[src/rtl/sdram_port.sv]
// CPU-to-SDRAM bridge: posted-write FIFO with store-to-load forwarding in front
// of a simple level/handshake SDRAM controller port.
module sdram_port #(
    parameter logic [15:0] BASE  = 16'h4C00,
    parameter int          DEPTH = 2
) (
    input  logic        clki,
    input  logic        rst_n,
    input  logic [15:0] cpu_addr,
    input  logic [15:0] cpu_wdata,
    input  logic        cpu_rd,
    input  logic        cpu_wr,
    output logic [15:0] cpu_rdata,
    output logic        cpu_busy,
    output logic        cpu_ready,
    output logic [23:0] sd_addr,
    output logic [15:0] sd_wdata,
    input  logic [15:0] sd_rdata,
    output logic        sd_read,
    output logic        sd_write,
    input  logic        sd_busy,
    input  logic        sd_ready
);
    localparam int AW = (DEPTH > 1) ? $clog2(DEPTH) : 1;

    typedef enum logic [2:0] {IDLE, WR_ISSUE, WR_WAIT, RD_ISSUE, RD_WAIT} state_t;

    state_t state, state_n;

    logic [15:0]   fifo_addr [DEPTH];
    logic [15:0]   fifo_data [DEPTH];
    logic [AW-1:0] head, tail, idx;
    logic [AW:0]   count;
    logic          full, empty, pop, wr_ok, hit, fwd, rd_done;
    logic [15:0]   hit_data;
    logic          sd_read_n, sd_write_n;
    logic [23:0]   sd_addr_n;
    logic [15:0]   sd_wdata_n;

    assign full  = (count == (AW+1)'(DEPTH));
    assign empty = (count == '0);
    assign pop   = (state == WR_WAIT) && sd_ready;
    // A pop in the same cycle frees the slot the incoming write needs.
    assign wr_ok = cpu_wr && !cpu_ready && (!full || pop);

    // Scan oldest to youngest so the youngest matching entry wins.
    always_comb begin
        hit      = 1'b0;
        hit_data = '0;
        idx      = '0;
        for (int i = 0; i < DEPTH; i++) begin
            idx = head + AW'(i);
            if (((AW+1)'(i) < count) && (fifo_addr[idx] == cpu_addr)) begin
                hit      = 1'b1;
                hit_data = fifo_data[idx];
            end
        end
    end

    assign fwd      = cpu_rd && !cpu_ready && hit;
    assign cpu_busy = (cpu_wr && !wr_ok) || (cpu_rd && !cpu_ready);

    always_comb begin
        state_n    = state;
        sd_read_n  = sd_read;
        sd_write_n = sd_write;
        sd_addr_n  = sd_addr;
        sd_wdata_n = sd_wdata;
        rd_done    = 1'b0;
        case (state)
            IDLE: begin
                // Writes drain first so a read never overtakes an older write.
                if (!empty) begin
                    state_n    = WR_ISSUE;
                    sd_write_n = 1'b1;
                    sd_addr_n  = {8'h00, fifo_addr[head] - BASE};
                    sd_wdata_n = fifo_data[head];
                end else if (cpu_rd && !cpu_ready) begin
                    state_n   = RD_ISSUE;
                    sd_read_n = 1'b1;
                    sd_addr_n = {8'h00, cpu_addr - BASE};
                end
            end
            WR_ISSUE: if (sd_busy) begin
                state_n    = WR_WAIT;
                sd_write_n = 1'b0;
            end
            WR_WAIT:  if (sd_ready) state_n = IDLE;
            RD_ISSUE: if (sd_busy) begin
                state_n   = RD_WAIT;
                sd_read_n = 1'b0;
            end
            RD_WAIT: if (sd_ready) begin
                state_n = IDLE;
                rd_done = 1'b1;
            end
            default: state_n = IDLE;
        endcase
    end

    always_ff @(posedge clki or negedge rst_n) begin
        if (!rst_n) begin
            state     <= IDLE;
            head      <= '0;
            tail      <= '0;
            count     <= '0;
            cpu_ready <= 1'b0;
            cpu_rdata <= '0;
            sd_read   <= 1'b0;
            sd_write  <= 1'b0;
            sd_addr   <= '0;
            sd_wdata  <= '0;
        end else begin
            state     <= state_n;
            sd_read   <= sd_read_n;
            sd_write  <= sd_write_n;
            sd_addr   <= sd_addr_n;
            sd_wdata  <= sd_wdata_n;
            if (wr_ok) tail <= tail + 1'b1;
            if (pop)   head <= head + 1'b1;
            count     <= count + {{AW{1'b0}}, wr_ok} - {{AW{1'b0}}, pop};
            cpu_ready <= wr_ok || fwd || rd_done;
            if (fwd)          cpu_rdata <= hit_data;
            else if (rd_done) cpu_rdata <= sd_rdata;
        end
    end

    // Storage needs no reset: validity is tracked by head/count.
    always_ff @(posedge clki) begin
        if (wr_ok) begin
            fifo_addr[tail] <= cpu_addr;
            fifo_data[tail] <= cpu_wdata;
        end
    end

endmodule

[config.mk]
export PLATFORM = asap7
export DESIGN_NAME = sdram_port
export DESIGN_NICKNAME = d
export VERILOG_FILES = /design/src/rtl/sdram_port.sv
export SDC_FILE = /design/constraint.sdc
export NUM_CORES = 1
export LEC_CHECK = 0
export ABC_AREA = 1
export BUFFER_PORTS_ARGS = -buffer_cell BUFx2_ASAP7_75t_R
export CORE_ASPECT_RATIO = 1.4
export CORE_MARGIN = 1
export CORE_UTILIZATION = 32
export CORNER = TC
export CTS_BUF_LIST = BUFx8_ASAP7_75t_R
export CTS_CLUSTER_DIAMETER = 20
export DETAILED_ROUTE_END_ITERATION = 10
export GPL_ROUTABILITY_DRIVEN = 0
export SETUP_SLACK_MARGIN = 30.0
export SLEW_MARGIN = 25
export SYNTH_ARGS = -nofsm -noshare
export SYNTH_HDL_FRONTEND = slang
export SYNTH_SLANG_ARGS = --single-unit
export TNS_END_PERCENT = 30
[constraint.sdc]
# times in ps, capacitances in fF
create_clock -name clki -period 530 [get_ports clki]
set_input_delay 106 -clock clki [delete_from_list [all_inputs] [get_ports clki]]
set_output_delay 106 -clock clki [all_outputs]
set_load 0.5 [all_outputs]
[asap7_excerpts/config.mk]
# Excerpt of asap7/config.mk
# A value set with ?= is a default, which the design's own settings replace.
export DONT_USE_CELLS          = *x1p*_ASAP7* *xp*_ASAP7*
export DONT_USE_CELLS          += SDF* ICG*
export IO_PLACER_H             ?= M4
export IO_PLACER_V             ?= M5
export PLACE_DENSITY ?= 0.60
export MIN_ROUTING_LAYER       ?= M2
export MIN_CLK_ROUTING_LAYER   ?= M4
export MAX_ROUTING_LAYER       ?= M7
[asap7_excerpts/tech.lef]
# Excerpt of asap7/lef/asap7_tech_1x_201209.lef
LAYER M1
  TYPE ROUTING ;
  DIRECTION VERTICAL ;
  PITCH 0.036 ;
  WIDTH 0.018 ;
END M1
LAYER M2
  TYPE ROUTING ;
  DIRECTION HORIZONTAL ;
  WIDTH 0.018 ;
  PITCH 0.045 0.036 ;
END M2
LAYER M3
  TYPE ROUTING ;
  DIRECTION VERTICAL ;
  PITCH 0.036 ;
  WIDTH 0.018 ;
END M3
LAYER M4
  TYPE ROUTING ;
  DIRECTION HORIZONTAL ;
  PITCH 0.048 ;
  WIDTH 0.024 ;
END M4
LAYER M5
  TYPE ROUTING ;
  DIRECTION VERTICAL ;
  PITCH 0.048 ;
  WIDTH 0.024 ;
END M5
LAYER M6
  TYPE ROUTING ;
  DIRECTION HORIZONTAL ;
  PITCH 0.064 ;
  WIDTH 0.032 ;
END M6
LAYER M7
  TYPE ROUTING ;
  DIRECTION VERTICAL ;
  PITCH 0.064 ;
  WIDTH 0.032 ;
  TYPE ROUTING ;
  DIRECTION VERTICAL ;
END M7
# Excerpt of asap7/lef/asap7sc7p5t_28_R_1x_220121a.lef
SITE asap7sc7p5t
  CLASS CORE ;
  SIZE 0.054 BY 0.270 ;
END asap7sc7p5t
[asap7_excerpts/setRC.tcl]
# Excerpt of asap7/setRC.tcl
# Resistance in kohm and capacitance in fF, per um of wire. Final timing uses extracted values instead.
set_layer_rc -layer M2 -resistance 4.62311E-02 -capacitance 1.84542E-01
set_layer_rc -layer M3 -resistance 3.63251E-02 -capacitance 1.53955E-01
set_layer_rc -layer M4 -resistance 2.03083E-02 -capacitance 1.89434E-01
set_layer_rc -layer M5 -resistance 1.93005E-02 -capacitance 1.71593E-01
set_layer_rc -layer M6 -resistance 1.18619E-02 -capacitance 1.76146E-01
set_layer_rc -layer M7 -resistance 1.25311E-02 -capacitance 1.47030E-01
set_wire_rc -signal -resistance 3.23151E-02 -capacitance 1.73323E-01
set_wire_rc -clock -resistance 5.13971E-02 -capacitance 1.44549E-01
[asap7_excerpts/cells.lib]
/* Parts of the Liberty data used for synthesis and timing (excerpt, values as in the source).
   Cells: for some kinds of gate, the type with the most instances after synthesis (run 1). Some
   cells of the worst setup path after synthesis (run 1) are included. Some of that path's arcs have
   their delay table, in full. Units and nominal conditions, the same in each file, are given once.
   Everything else is left out. */
/* asap7/lib/NLDM/asap7sc7p5t_AO_RVT_TT_nldm_211120.lib.gz */
library (asap7sc7p5t_AO_RVT_TT_nldm_211120) {
  delay_model : table_lookup;
  capacitive_load_unit (1,ff);
  leakage_power_unit : "1pW";
  time_unit : "1ps";
  voltage_unit : "1V";
  input_threshold_pct_fall : 50;
  input_threshold_pct_rise : 50;
  nom_temperature : 25;
  nom_voltage : 0.7;
  output_threshold_pct_fall : 50;
  output_threshold_pct_rise : 50;
  slew_lower_threshold_pct_fall : 10;
  slew_lower_threshold_pct_rise : 10;
  slew_upper_threshold_pct_fall : 90;
  slew_upper_threshold_pct_rise : 90;
  operating_conditions (PVT_0P7V_25C) {
    process : 1;
    temperature : 25;
    voltage : 0.7;
  }
  cell (AO21x1_ASAP7_75t_R) {
    area : 0.08748;
    leakage_power () {
      value : 121.333;
    }
    pin (Y) {
      direction : output;
      function : "(A1 * A2) + (B)";
      max_capacitance : 46.08;
    }
    pin (A1) {
      direction : input;
      capacitance : 0.556025;
      rise_capacitance : 0.556025;
      fall_capacitance : 0.547479;
    }
    pin (A2) {
      direction : input;
      capacitance : 0.57002;
      rise_capacitance : 0.57002;
      fall_capacitance : 0.56961;
    }
    pin (B) {
      direction : input;
      capacitance : 0.570737;
      rise_capacitance : 0.56451;
      fall_capacitance : 0.570737;
    }
  }
}
/* asap7/lib/NLDM/asap7sc7p5t_INVBUF_RVT_TT_nldm_220122.lib.gz */
library (asap7sc7p5t_INVBUF_RVT_TT_nldm_211120) {
  lu_table_template (delay_template_7x7_x1) {
    variable_1 : input_net_transition;
    variable_2 : total_output_net_capacitance;
  }
  cell (BUFx6f_ASAP7_75t_R) {
    area : 0.1458;
    pin (Y) {
      direction : output;
      function : "A";
      max_capacitance : 184.32;
      timing () {
        related_pin : "A";
        timing_sense : positive_unate;
        timing_type : combinational;
        cell_rise (delay_template_7x7_x1) {
          index_1 ("5, 10, 20, 40, 80, 160, 320");
          index_2 ("2.88, 5.76, 11.52, 23.04, 46.08, 92.16, 184.32");
          values ( \
            "14.6889, 17.1104, 21.3629, 29.3102, 44.8283, 75.684, 137.297", \
            "16.4199, 18.8364, 23.095, 31.0416, 46.5694, 77.4367, 139.047", \
            "19.7255, 22.1322, 26.3731, 34.3126, 49.7557, 80.5637, 142.182", \
            "24.7103, 27.1907, 31.4782, 39.4574, 54.9336, 85.8037, 147.427", \
            "31.5073, 34.1041, 38.4662, 46.4557, 61.9693, 92.7839, 154.335", \
            "40.4254, 43.3018, 47.886, 55.9021, 71.342, 102.21, 164.215", \
            "51.7087, 55.0676, 60.1395, 68.4044, 83.7605, 114.497, 176.085" \
          );
        }
      }
    }
    pin (A) {
      direction : input;
      capacitance : 1.20287;
      rise_capacitance : 1.20169;
      fall_capacitance : 1.20287;
    }
  }
  cell (INVx1_ASAP7_75t_R) {
    area : 0.04374;
    leakage_power () {
      value : 51.1588;
    }
    pin (Y) {
      direction : output;
      function : "!A";
      max_capacitance : 46.08;
    }
    pin (A) {
      direction : input;
      capacitance : 0.619928;
      rise_capacitance : 0.619928;
      fall_capacitance : 0.619647;
    }
  }
}
/* asap7/lib/NLDM/asap7sc7p5t_OA_RVT_TT_nldm_211120.lib.gz */
library (asap7sc7p5t_OA_RVT_TT_nldm_211120) {
  cell (OAI21x1_ASAP7_75t_R) {
    area : 0.11664;
    leakage_power () {
      value : 140.085;
    }
    pin (Y) {
      direction : output;
      function : "(!A1 * !A2) + (!B)";
      max_capacitance : 46.08;
    }
    pin (A1) {
      direction : input;
      capacitance : 1.1124;
      rise_capacitance : 1.1124;
      fall_capacitance : 1.09705;
    }
    pin (A2) {
      direction : input;
      capacitance : 0.952497;
      rise_capacitance : 0.952497;
      fall_capacitance : 0.952422;
    }
    pin (B) {
      direction : input;
      capacitance : 1.25069;
      rise_capacitance : 1.24855;
      fall_capacitance : 1.25069;
    }
  }
}
/* asap7/lib/NLDM/asap7sc7p5t_SIMPLE_RVT_TT_nldm_211120.lib.gz */
library (asap7sc7p5t_SIMPLE_RVT_TT_nldm_211120) {
  lu_table_template (delay_template_7x7_x1) {
    variable_1 : input_net_transition;
    variable_2 : total_output_net_capacitance;
  }
  cell (NAND2x1_ASAP7_75t_R) {
    area : 0.08748;
    leakage_power () {
      value : 91.2355;
    }
    pin (Y) {
      direction : output;
      function : "(!A) + (!B)";
      max_capacitance : 46.08;
    }
    pin (A) {
      direction : input;
      capacitance : 0.990183;
      rise_capacitance : 0.990183;
      fall_capacitance : 0.953971;
    }
    pin (B) {
      direction : input;
      capacitance : 0.990331;
      rise_capacitance : 0.988843;
      fall_capacitance : 0.990331;
    }
  }
  cell (NAND3x2_ASAP7_75t_R) {
    area : 0.2916;
    pin (Y) {
      direction : output;
      function : "(!A) + (!B) + (!C)";
      max_capacitance : 92.16;
      timing () {
        related_pin : "B";
        timing_sense : negative_unate;
        timing_type : combinational;
        cell_fall (delay_template_7x7_x1) {
          index_1 ("5, 10, 20, 40, 80, 160, 320");
          index_2 ("1.44, 2.88, 5.76, 11.52, 23.04, 46.08, 92.16");
          values ( \
            "8.73378, 10.8104, 14.8955, 22.9978, 39.1516, 71.4343, 135.961", \
            "10.0834, 12.1917, 16.2927, 24.4053, 40.576, 72.8386, 137.39", \
            "11.9603, 14.4109, 18.7727, 26.9003, 43.0798, 75.3674, 139.91", \
            "14.5664, 17.5702, 22.6957, 31.7362, 48.0596, 80.3876, 144.788", \
            "17.6398, 21.7281, 28.4051, 39.271, 57.4048, 90.0828, 154.375", \
            "20.0326, 25.7952, 35.0435, 49.735, 72.2032, 108.975, 174.298", \
            "19.608, 27.7863, 41.0324, 61.2643, 91.8856, 137.611, 212.315" \
          );
        }
      }
    }
    pin (A) {
      direction : input;
      capacitance : 2.64384;
      rise_capacitance : 2.63564;
      fall_capacitance : 2.64384;
    }
    pin (B) {
      direction : input;
      capacitance : 2.58437;
      rise_capacitance : 2.58437;
      fall_capacitance : 2.48256;
    }
    pin (C) {
      direction : input;
      capacitance : 2.38467;
      rise_capacitance : 2.38467;
      fall_capacitance : 2.26772;
    }
  }
  cell (NOR2x1_ASAP7_75t_R) {
    area : 0.08748;
    leakage_power () {
      value : 82.0628;
    }
    pin (Y) {
      direction : output;
      function : "(!A * !B)";
      max_capacitance : 46.08;
    }
    pin (A) {
      direction : input;
      capacitance : 1.00136;
      rise_capacitance : 0.963743;
      fall_capacitance : 1.00136;
    }
    pin (B) {
      direction : input;
      capacitance : 1.01718;
      rise_capacitance : 1.01718;
      fall_capacitance : 1.01471;
    }
  }
}
Cells and area after synthesis (run 1), for the excerpt's cell types.
Instances and area: NOR2x1 (count 231, total area 20.208 um^2); AO21x1 (count 134, total area 11.722 um^2); INVx1 (count 118, total area 5.161 um^2); NAND2x1 (count 70, total area 6.124 um^2); OAI21x1 (count 66, total area 7.698 um^2); BUFx6f (count 6, total area 0.875 um^2); NAND3x2 (count 2, total area 0.583 um^2); other types (27) (count 361, total area 67.841 um^2); total (count 988, total area 120.212 um^2).

Worst setup path after synthesis (run 1), arc by arc. No wires, ideal clock.

Path type: in2reg. Input arrival: 106.0 ps.

Arcs: BUFx2 (arc A to Y, edge in and out fall to fall, input slew 0.0 ps, load 5.03 fF, arc delay 23.7 ps, output arrival 129.7 ps); INVx1 (arc A to Y, edge in and out fall to rise, input slew 21.3 ps, load 2.50 fF, arc delay 20.0 ps, output arrival 149.8 ps); OAI21x1 (arc B to Y, edge in and out rise to fall, input slew 26.4 ps, load 0.99 fF, arc delay 14.6 ps, output arrival 164.4 ps); NAND2x1 (arc B to Y, edge in and out fall to rise, input slew 15.9 ps, load 0.99 fF, arc delay 13.2 ps, output arrival 177.6 ps); NAND2x1 (arc A to Y, edge in and out rise to fall, input slew 16.9 ps, load 1.01 fF, arc delay 11.1 ps, output arrival 188.7 ps); NOR2x1 (arc B to Y, edge in and out fall to rise, input slew 12.1 ps, load 2.58 fF, arc delay 17.9 ps, output arrival 206.6 ps); NAND3x2 (arc B to Y, edge in and out rise to fall, input slew 27.0 ps, load 10.45 fF, arc delay 27.0 ps, output arrival 233.6 ps); NOR2x2 (arc B to Y, edge in and out fall to rise, input slew 40.4 ps, load 3.16 fF, arc delay 21.3 ps, output arrival 254.9 ps); OAI21x1 (arc A2 to Y, edge in and out rise to fall, input slew 26.4 ps, load 1.20 fF, arc delay 13.8 ps, output arrival 268.7 ps); BUFx6f (arc A to Y, edge in and out fall to fall, input slew 15.6 ps, load 9.25 fF, arc delay 24.2 ps, output arrival 292.9 ps); NAND2x2 (arc B to Y, edge in and out fall to rise, input slew 15.2 ps, load 8.32 fF, arc delay 26.2 ps, output arrival 319.1 ps); BUFx6f (arc A to Y, edge in and out rise to rise, input slew 46.1 ps, load 19.65 fF, arc delay 38.2 ps, output arrival 357.3 ps); NOR2x2 (arc B to Y, edge in and out rise to fall, input slew 33.7 ps, load 1.93 fF, arc delay 15.6 ps, output arrival 372.9 ps); NOR2x2 (arc A to Y, edge in and out fall to rise, input slew 15.7 ps, load 0.56 fF, arc delay 10.4 ps, output arrival 383.3 ps).

Data arrival time: 383.3 ps. Data required time: 509.5 ps. Slack: 126.2 ps.

==> out/metrics.cfg, run 1 <==
[yosys]
yosysUniqueCellTypes = 34
syn_area_um2 = 120.2
synth_seq_cells = 122
avgSynthCellArea_um2 = 0.1217
yosysWarnings = 1
synthCells = 988
yosysSeqAreaShare_pct = 33.81

[clocking]
cts-resized-gates = 0
cts_buffers = 17
path_clk_slew_ps = 14
clk_path_buf_depth = 2
postCtsSetupRepairBufs = 0
cts_max_level = 4
cts.root.buffer_cell = BUFx8
cts_hold_buffers = 0
cts.sinks = 122
clk_latency_ps = 65
cts_tree = built

[sta]
tightest_slew_ps = 175.7
worst_slack_ps = 56.63
rsz0062_at_grt = false
fin_skew_ps = 6.109
hold_violations = 0
slew_viol_final = 0
fin_crit_ps = 473.4
tns_ps = 0
slew_headroom_pct = 45.10
setup_viol = 0
post-route-period-util_pct = 89.31
fmax_mhz = 2113

[final_layout]
multi_input_area_um2 = 68.50
drive_gt1_share_pct = 19.89
fillers = 1842
syn2layout_area_growth_pct = 13.16
final_cell_area_um2 = 136.0
layoutNonFillerInstCount = 1309
antenna_cells = 0
nNetsFinal = 1183
regArea_um2 = 40.65

[worst_setup_path]
arrival_ps = 518
critPathMaxFanout = 73
rr_worst_depth = 12
cp-end-kind = flip-flop
required_ps = 575
critical_path_class = reg2reg
critPathLaunchType = flip-flop

[worst_hold_path]
hold_path.class = reg2reg
min_path_cells = 1

[global_routing]
grt-ovfl-total = 0
grtUsageTotal_pct = 6.589
grt_pass1_wl_um = 3871
grt_use_m3_pct = 13.54
grt_max_degree = 74
grt_pass1_vias = 7438
grtUsagem4_pct = 2.118
gr-max-usage-layer = M2
gr-usage-m2_pct = 14.31

[power_and_ir_drop]
powerDensity_nw_per_um2 = 14640
vdd_drop_max_uv = 5246
total_power_w = 0.001992
p_leak_nw = 94.57

[floorplan]
rows = 84
initial_core_util_pct = 32.50
die_h_um = 24.93
dieArea_um2 = 458.3
ios = 114
die_width_um = 18.38
core_um2 = 369.9

[detailed_routing]
ant_nets = 0
wl_per_cell_um = 1.846
drc = 0
via_per_inst = 6.134
num_vias = 8030
drt_iter0_drc = 104
firstDrtPassIters = 2
drt_wl_total_um = 2417

[place]
dp_cells = 1278
dp_hpwl_um = 1840
port_buffers = 105
dp_slack_ps = 91.58
place_area_um2 = 131.7

[run]
drv_cap = 0

[status]
status = finished clean

through the flow:
step	utilization [%]	hold WS (ps)
3_5_place_dp	35.62	58.41
2_1_floorplan	-	55.91
4_1_cts	36.78	57.80
5_1_grt	36.78	59.48
6_report	36.78	58.18
3_3_place_gp	35.62	58.30
cell type report:
type | count | area share, %
tie cells | 66 | 2.122
well taps | 168 | 3.601
flip-flops and latches | 122 | 29.88
clock inverters | 10 | 0.4609
multi-input cells | 678 | 50.35
clock buffers | 21 | 2.701
inverters | 122 | 3.987
repair buffers | 122 | 6.892
power breakdown:
| group | leakage (nW) | switching [W] | internal, W |
|---|---|---|---|
| clock network | 5.60 | 0.000106 | 0.000139 |
| registers | 24.8 | 0.000128 | 0.000507 |
| logic | 64.1 | 0.000610 | 0.000501 |
| total | 94.6 | 0.000844 | 0.00115 |
final timing paths:
kind | startpoint | end | slack (ps)
max | head | cpu_rdata[10] | 57
min | sd_addr[5] | sd_addr[5] | 58
max reg2reg | head | cpu_rdata[10] | 57
min reg2reg | sd_addr[5] | sd_addr[5] | 58
max in group asynchronous | rst_n | sd_wdata[8] | 360
min in group asynchronous | rst_n | sd_addr[11] | 61
cell families (layout without fill, tap and decap cells):
group,after synthesis,after routing,synth area share [%]
AO/OA/AOI/OAI,265,265,22.52
XOR/XNOR,13,13,1.734
buffers and inverters,186,275,9.133
AND/OR/NAND/NOR,400,400,32.72
other,2,66,0.07277
flip-flops,122,122,33.81
synth_stat cells:
master | number | area [um^2]
DFFASRHQNx1 | 58 | 21.99
OA22x2 | 1 | 0.1458
TIEHIx1 | 1 | 0.04374
AND3x1 | 7 | 0.6124
BUFx6f | 6 | 0.8748
XNOR2x2 | 1 | 0.1604
AOI22x1 | 1 | 0.1458
NAND2x1 | 70 | 6.124
OR3x1 | 10 | 0.8748
NAND2x2 | 1 | 0.1458
NOR2x1 | 231 | 20.21
BUFx12f | 1 | 0.2624
BUFx2 | 45 | 3.281
NOR3x1 | 20 | 3.208
OA211x2 | 1 | 0.1166
BUFx3 | 9 | 0.7873
AND2x2 | 19 | 1.662
OA21x2 | 14 | 1.429
XOR2x2 | 12 | 1.925
NAND3x1 | 18 | 2.887
NAND3x2 | 2 | 0.5832
AO21x1 | 134 | 11.72
INVx1 | 118 | 5.161
NOR2x2 | 19 | 2.770
AOI21x1 | 36 | 4.199
INVx2 | 3 | 0.1750
AO22x1 | 9 | 1.181
BUFx4f | 3 | 0.3499
INVx4 | 1 | 0.08748
DFFHQNx1 | 64 | 18.66
TIELOx1 | 1 | 0.04374
OR2x2 | 3 | 0.2624
OAI22x1 | 3 | 0.4374
OAI21x1 | 66 | 7.698
state kept, by name, indices dropped and copies added (netlist names), 2 cells and up:
| name | flops |
|---|---|
| count | 2 |
| fifo_data | 32 |
| sd_addr | 16 |
| cpu_rdata | 16 |
| fifo_addr | 32 |
| state | 3 |
| sd_wdata | 16 |
per-layer routing:
| layer | wire length [um] | vias up |
|---|---|---|
| M6 | 0 | 0 |
| M5 | 76 | 0 |
| M4 | 149 | 58 |
| M2 | 983 | 4373 |
| M1 | - | 3337 |
| M7 | 0 | - |
| M3 | 1207 | 262 |
cell usage in the layout, fill, tap and decap left out, types with 36 or more instances in the layout:
cell         count
INVx1          121
DFFHQNx1        64
OAI21x1         66
AO21x1         134
NOR2x1         231
DFFASRHQNx1     58
NAND2x1         70
BUFx2          105
TIEHIx1         58
AOI21x1         36
worst max-delay path, stage by stage, from the launching register on:
cell,delay (ps)
DFFASRHQNx1,77
BUFx10,46
NAND2x1,44
AOI21x1,19
NOR2x1,14
NAND2x1,12
NOR2x1,14
NAND2x1,17
NOR3x1,21
NOR2x1,69
OAI21x1,34
OAI21x1,22
NOR2x2,12
(Power assumes the default switching activity.)
==> inputs of run 2 (changes only) <==
Clock period 530 ps to 605 ps, I/O delays scaled along.
==> run 2 against run 1 <==
Effect of this change:
- sequential share of layout area is 0.25 points higher
- clock power decreased by 20%
- wire length fell by 0.79%
- worst setup slack improved by 35 ps
- die area did not move
- first-iteration DRC count increased by 27%
==> out/metrics.cfg, run 2 (same netlist as run 1, synthesis figures left out) <==
[status]
status = finished clean

[clocking]
cts_max_level = 4
clk_path_buf_depth = 2
cts.sinks = 122
postCtsSetupRepairBufs = 0
path_clk_slew_ps = 16
cts_hold_buffers = 0
cts_tree = built
cts-resized-gates = 0
cts_buffers = 17
cts.root.buffer_cell = BUFx8
clk_latency_ps = 64

[detailed_routing]
wl_per_cell_um = 1.839
num_vias = 7924
drt_iter0_drc = 132
via_per_inst = 6.077
firstDrtPassIters = 4
ant_nets = 0
drt_wl_total_um = 2398
drc = 0

[global_routing]
grtUsagem4_pct = 2.144
grt_pass1_wl_um = 3830
grt_use_m3_pct = 13.07
grt_max_degree = 106
grt-ovfl-total = 0
gr-usage-m2_pct = 14.46
gr-max-usage-layer = M2
grtUsageTotal_pct = 6.508
grt_pass1_vias = 7417

[final_layout]
multi_input_area_um2 = 68.50
final_common_cell = NOR2x1
syn2layout_area_growth_pct = 12.24
mostFrequentLayoutCells = NOR2x1, AO21x1, INVx1
antenna_cells = 0
largestRegisters = fifo_addr (32), fifo_data (32)
regArea_um2 = 40.65
drive_gt1_share_pct = 19.37
fillers = 1917
nNetsFinal = 1177

[sta]
setup_viol = 0
fmax_mhz = 1949
slew_headroom_pct = 25.69
hold_violations = 0
tns_ps = 0
slew_viol_final = 0
rsz0062_at_grt = false
fin_skew_ps = 4.029
fin_crit_ps = 513.1
post-route-period-util_pct = 84.82
tightest_slew_ps = 237.8

[floorplan]
dieArea_um2 = 458.3
rows = 84
die_h_um = 24.93
initial_core_util_pct = 32.50
core_um2 = 369.9
ios = 114
die_width_um = 18.38

[worst_setup_path]
critical_path_class = reg2reg
cp-endpoint = cpu_rdata[12]
required_ps = 661
timing.reg2reg.setup_slack_ps = 92
critPathLaunch = head
rr_worst_depth = 12
critPathMaxFanout = 105
arrival_ps = 569
r2r_start = head
r2r-end = cpu_rdata[12]
cp-end-kind = flip-flop
critPathLaunchType = flip-flop

[power_and_ir_drop]
total_power_w = 0.001720
p_leak_nw = 92.68
vdd_drop_max_uv = 3822
powerDensity_nw_per_um2 = 12750

[place]
port_buffers = 105
dp_hpwl_um = 1823

[worst_hold_path]
hold_path.class = in2async

[run]
drv_cap = 0

run 2: report_power, final:
part	switching, W	internal, W	leakage (nW)
registers	0.000112	0.000444	24.8
logic	0.000533	0.000437	63.1
clock network	0.0000931	0.000101	4.80
run 2: worst min path at each step:
stage / to / slack [ps]
after floorplan: sd_addr[5] / 56
after global placement: sd_addr[5] / 58
after detailed placement: sd_addr[5] / 59
after CTS: sd_addr[10] / 54
after global routing: sd_addr[6] / 54
final: sd_addr[10] / 58
run 2: final cells by class:
| cell class | instances | share of cell area, % |
|---|---|---|
| flip-flops and latches | 122 | 30.13 |
| clock buffers | 17 | 2.204 |
| repair buffers | 116 | 6.473 |
| clock inverters | 15 | 0.6376 |
| inverters | 122 | 4.020 |
| tie cells | 66 | 2.140 |
| multi-input cells | 678 | 50.77 |
| well taps | 168 | 3.631 |
run 2: per-stage QoR:
stage / utilization (%) / cells / area [um^2] / setup slack, ps / hold slack (ps)
finish: 36.48 / 1304 / 134.9 / 91.86 / 57.55
global route: 36.48 / 1304 / 134.9 / 77.41 / 54.21
CTS: 36.48 / 1304 / 134.9 / 119.9 / 53.82
floorplan: - / 1052 / 123.0 / 186.2 / 55.91
global placement: 35.44 / 1272 / 131.1 / 128.6 / 58.24
detailed placement: 35.44 / 1272 / 131.1 / 121.2 / 58.50
run 2: worst max-delay path: stages (launching register included):
cell and delay (ps):
DFFASRHQNx1 72, BUFx6f 66, NOR2x1 49, OAI21x1 25
NAND2x1 15, NAND2x1 14, NOR2x1 13, NAND2x1 24
NOR3x1 25, NOR2x1 80, OAI21x1 29, OAI21x1 18
NOR2x2 13
run 2: routing by layer:
layer | routed length [um] | up-vias
M2 | 996 | 4266
M5 | 77 | 0
M6 | 0 | 0
M4 | 158 | 64
M3 | 1167 | 268
M1 | - | 3326
M7 | 0 | -
==> inputs of run 3 (changes only) <==
Clock period 605 ps to 420 ps, I/O delays scaled along.
==> run 3 against run 2 <==
Effect of this change:
- largest power group unchanged
- worst setup slack got worse by 51 ps
- design area rose by 4.6%
- non-clock buffer count grew 32
- critical path type unchanged
- die area is the same
- count of clock-buffer cells in the layout unchanged
- highest routed layer unchanged
- wire length rose by 3.9%
- largest cell class unchanged
- critical path depth increased by 4
- clock power increased by 64%
- clock skew is 0.94 ps higher
- sequential cell count did not move
==> out/metrics.cfg, run 3 (same netlist as run 1, synthesis figures left out) <==
[floorplan]
die_width_um = 18.38
initial_core_util_pct = 32.50
ios = 114
core_um2 = 369.9
dieArea_um2 = 458.3
die_h_um = 24.93
rows = 84

[clocking]
cts.sinks = 122
cts_max_level = 4
path_clk_slew_ps = 17
cts.root.buffer_cell = BUFx8
cts_tree = built
clk_path_buf_depth = 2
clk_latency_ps = 65
cts_hold_buffers = 0
cts_buffers = 17

[detailed_routing]
firstDrtPassIters = 3
via_per_inst = 5.996
drc = 0
ant_nets = 0
num_vias = 8010
wl_per_cell_um = 1.865
drt_iter0_drc = 151
drt_wl_total_um = 2492

[final_layout]
nNetsFinal = 1209
fillers = 1926
antenna_cells = 0
final_cell_area_um2 = 141.1
mostFrequentLayoutCells = NOR2x1, AO21x1, INVx1
final_common_cell = NOR2x1
largestRegisters = fifo_addr (32), fifo_data (32)
drive_gt1_share_pct = 23.03
syn2layout_area_growth_pct = 17.39

[sta]
rsz0062_at_grt = true
tns_ps = 0
fin_skew_ps = 4.966
post-route-period-util_pct = 90.33
setup_viol = 0
fmax_mhz = 2636
fin_crit_ps = 379.4
hold_violations = 0
tightest_slew_ps = 176.1
slew_headroom_pct = 44.98
slew_viol_final = 0

[place]
port_buffers = 105
dp_hpwl_um = 1932
place_area_um2 = 133.5

[worst_setup_path]
critical_path_class = reg2reg
critPathMaxFanout = 12
arrival_ps = 427
r2r_start = head
timing.reg2reg.setup_slack_ps = 41
cp-end-kind = flip-flop
critPathLaunch = head
critPathLaunchType = flip-flop
rr_worst_depth = 16
required_ps = 467

[global_routing]
grt-ovfl-total = 0
grtUsageTotal_pct = 6.703
grt_pass1_wl_um = 3917
grt_max_degree = 45
grt_pass1_vias = 7647

[status]
status = finished clean

[worst_hold_path]
hold_start = cpu_wdata[10]
hold_path.class = in2reg
min_path_cells = 2

[power_and_ir_drop]
vdd_drop_max_uv = 5152
p_leak_nw = 103.0
powerDensity_nw_per_um2 = 18630

[run]
drv_cap = 0

## run 3: worst max-delay path: stages, from the launching register on
cell	delay [ps]
DFFASRHQNx1	60
BUFx6f	31
INVx8	13
BUFx12f	22
NOR2x1	15
OAI21x1	12
NAND2x1	19
NAND2x1	16
NOR2x1	20
NAND3x2	16
NOR2x2	14
BUFx3	24
NOR2x2	14
BUFx6f	23
OAI21x1	18
OAI21x1	20
NOR2x2	11
## run 3: layout make-up
| class | instances | area, um^2 | share of cell area [%] |
|---|---|---|---|
| clock buffer | 17 | 2.974 | 2.108 |
| clock inverter | 15 | 1.662 | 1.178 |
| inverter | 122 | 5.526 | 3.916 |
| multi-input combinational | 678 | 69.27 | 49.09 |
| sequential | 122 | 40.65 | 28.80 |
| tap | 168 | 4.899 | 3.471 |
| tie | 66 | 2.887 | 2.046 |
| timing repair buffer | 148 | 13.25 | 9.391 |
## run 3: stage by stage
| step | total power (W) | cells | worst slack, ps | utilization (%) | hold WS (ps) |
|---|---|---|---|---|---|
| after floorplan | 0.002052 | 1052 | 35.50 | - | 55.91 |
| after global placement | 0.002248 | 1291 | 14.50 | 36.08 | 58.89 |
| after detailed placement | 0.002256 | 1291 | 13.27 | 36.08 | 57.61 |
| after CTS | 0.002585 | 1326 | 29.93 | 37.44 | 37.75 |
| after global routing | 0.002747 | 1336 | 28.54 | 38.15 | 37.20 |
| final | 0.002630 | 1336 | 40.62 | 38.15 | 41.55 |
## run 3: power breakdown
part	total (W)	switching [W]	leakage, nW	internal [W]
clock network	0.000318	0.000161	5.82	0.000157
registers	0.000804	0.000165	24.8	0.000639
logic	0.00151	0.000806	72.4	0.000701
total	0.00263	0.00113	103	0.00150
## run 3: timing repair
item / in CTS / in global routing
gates cloned: 0 / 3
endpoints found under the setup margin: 17 / 18
gates resized for setup: 4 / 36
pin swaps: 1 / 7
setup buffers: 3 / 7
## run 3: path summary, 6_finish.rpt
path,endpoint
max,cpu_rdata[9]
min reg2reg,sd_addr[5]
min,fifo_data[1][10]
max in group asynchronous,cpu_rdata[15]
max reg2reg,cpu_rdata[9]
min in group asynchronous,cpu_rdata[0]
## run 3: metal layers
metal	wire length (um)	up-vias	global-route usage, %
M7	0	-	0
M6	0	0	0
M5	61	0	1.879
M4	163	58	2.439
M3	1263	245	13.84
M2	1004	4317	14.42
M1	-	3390	-
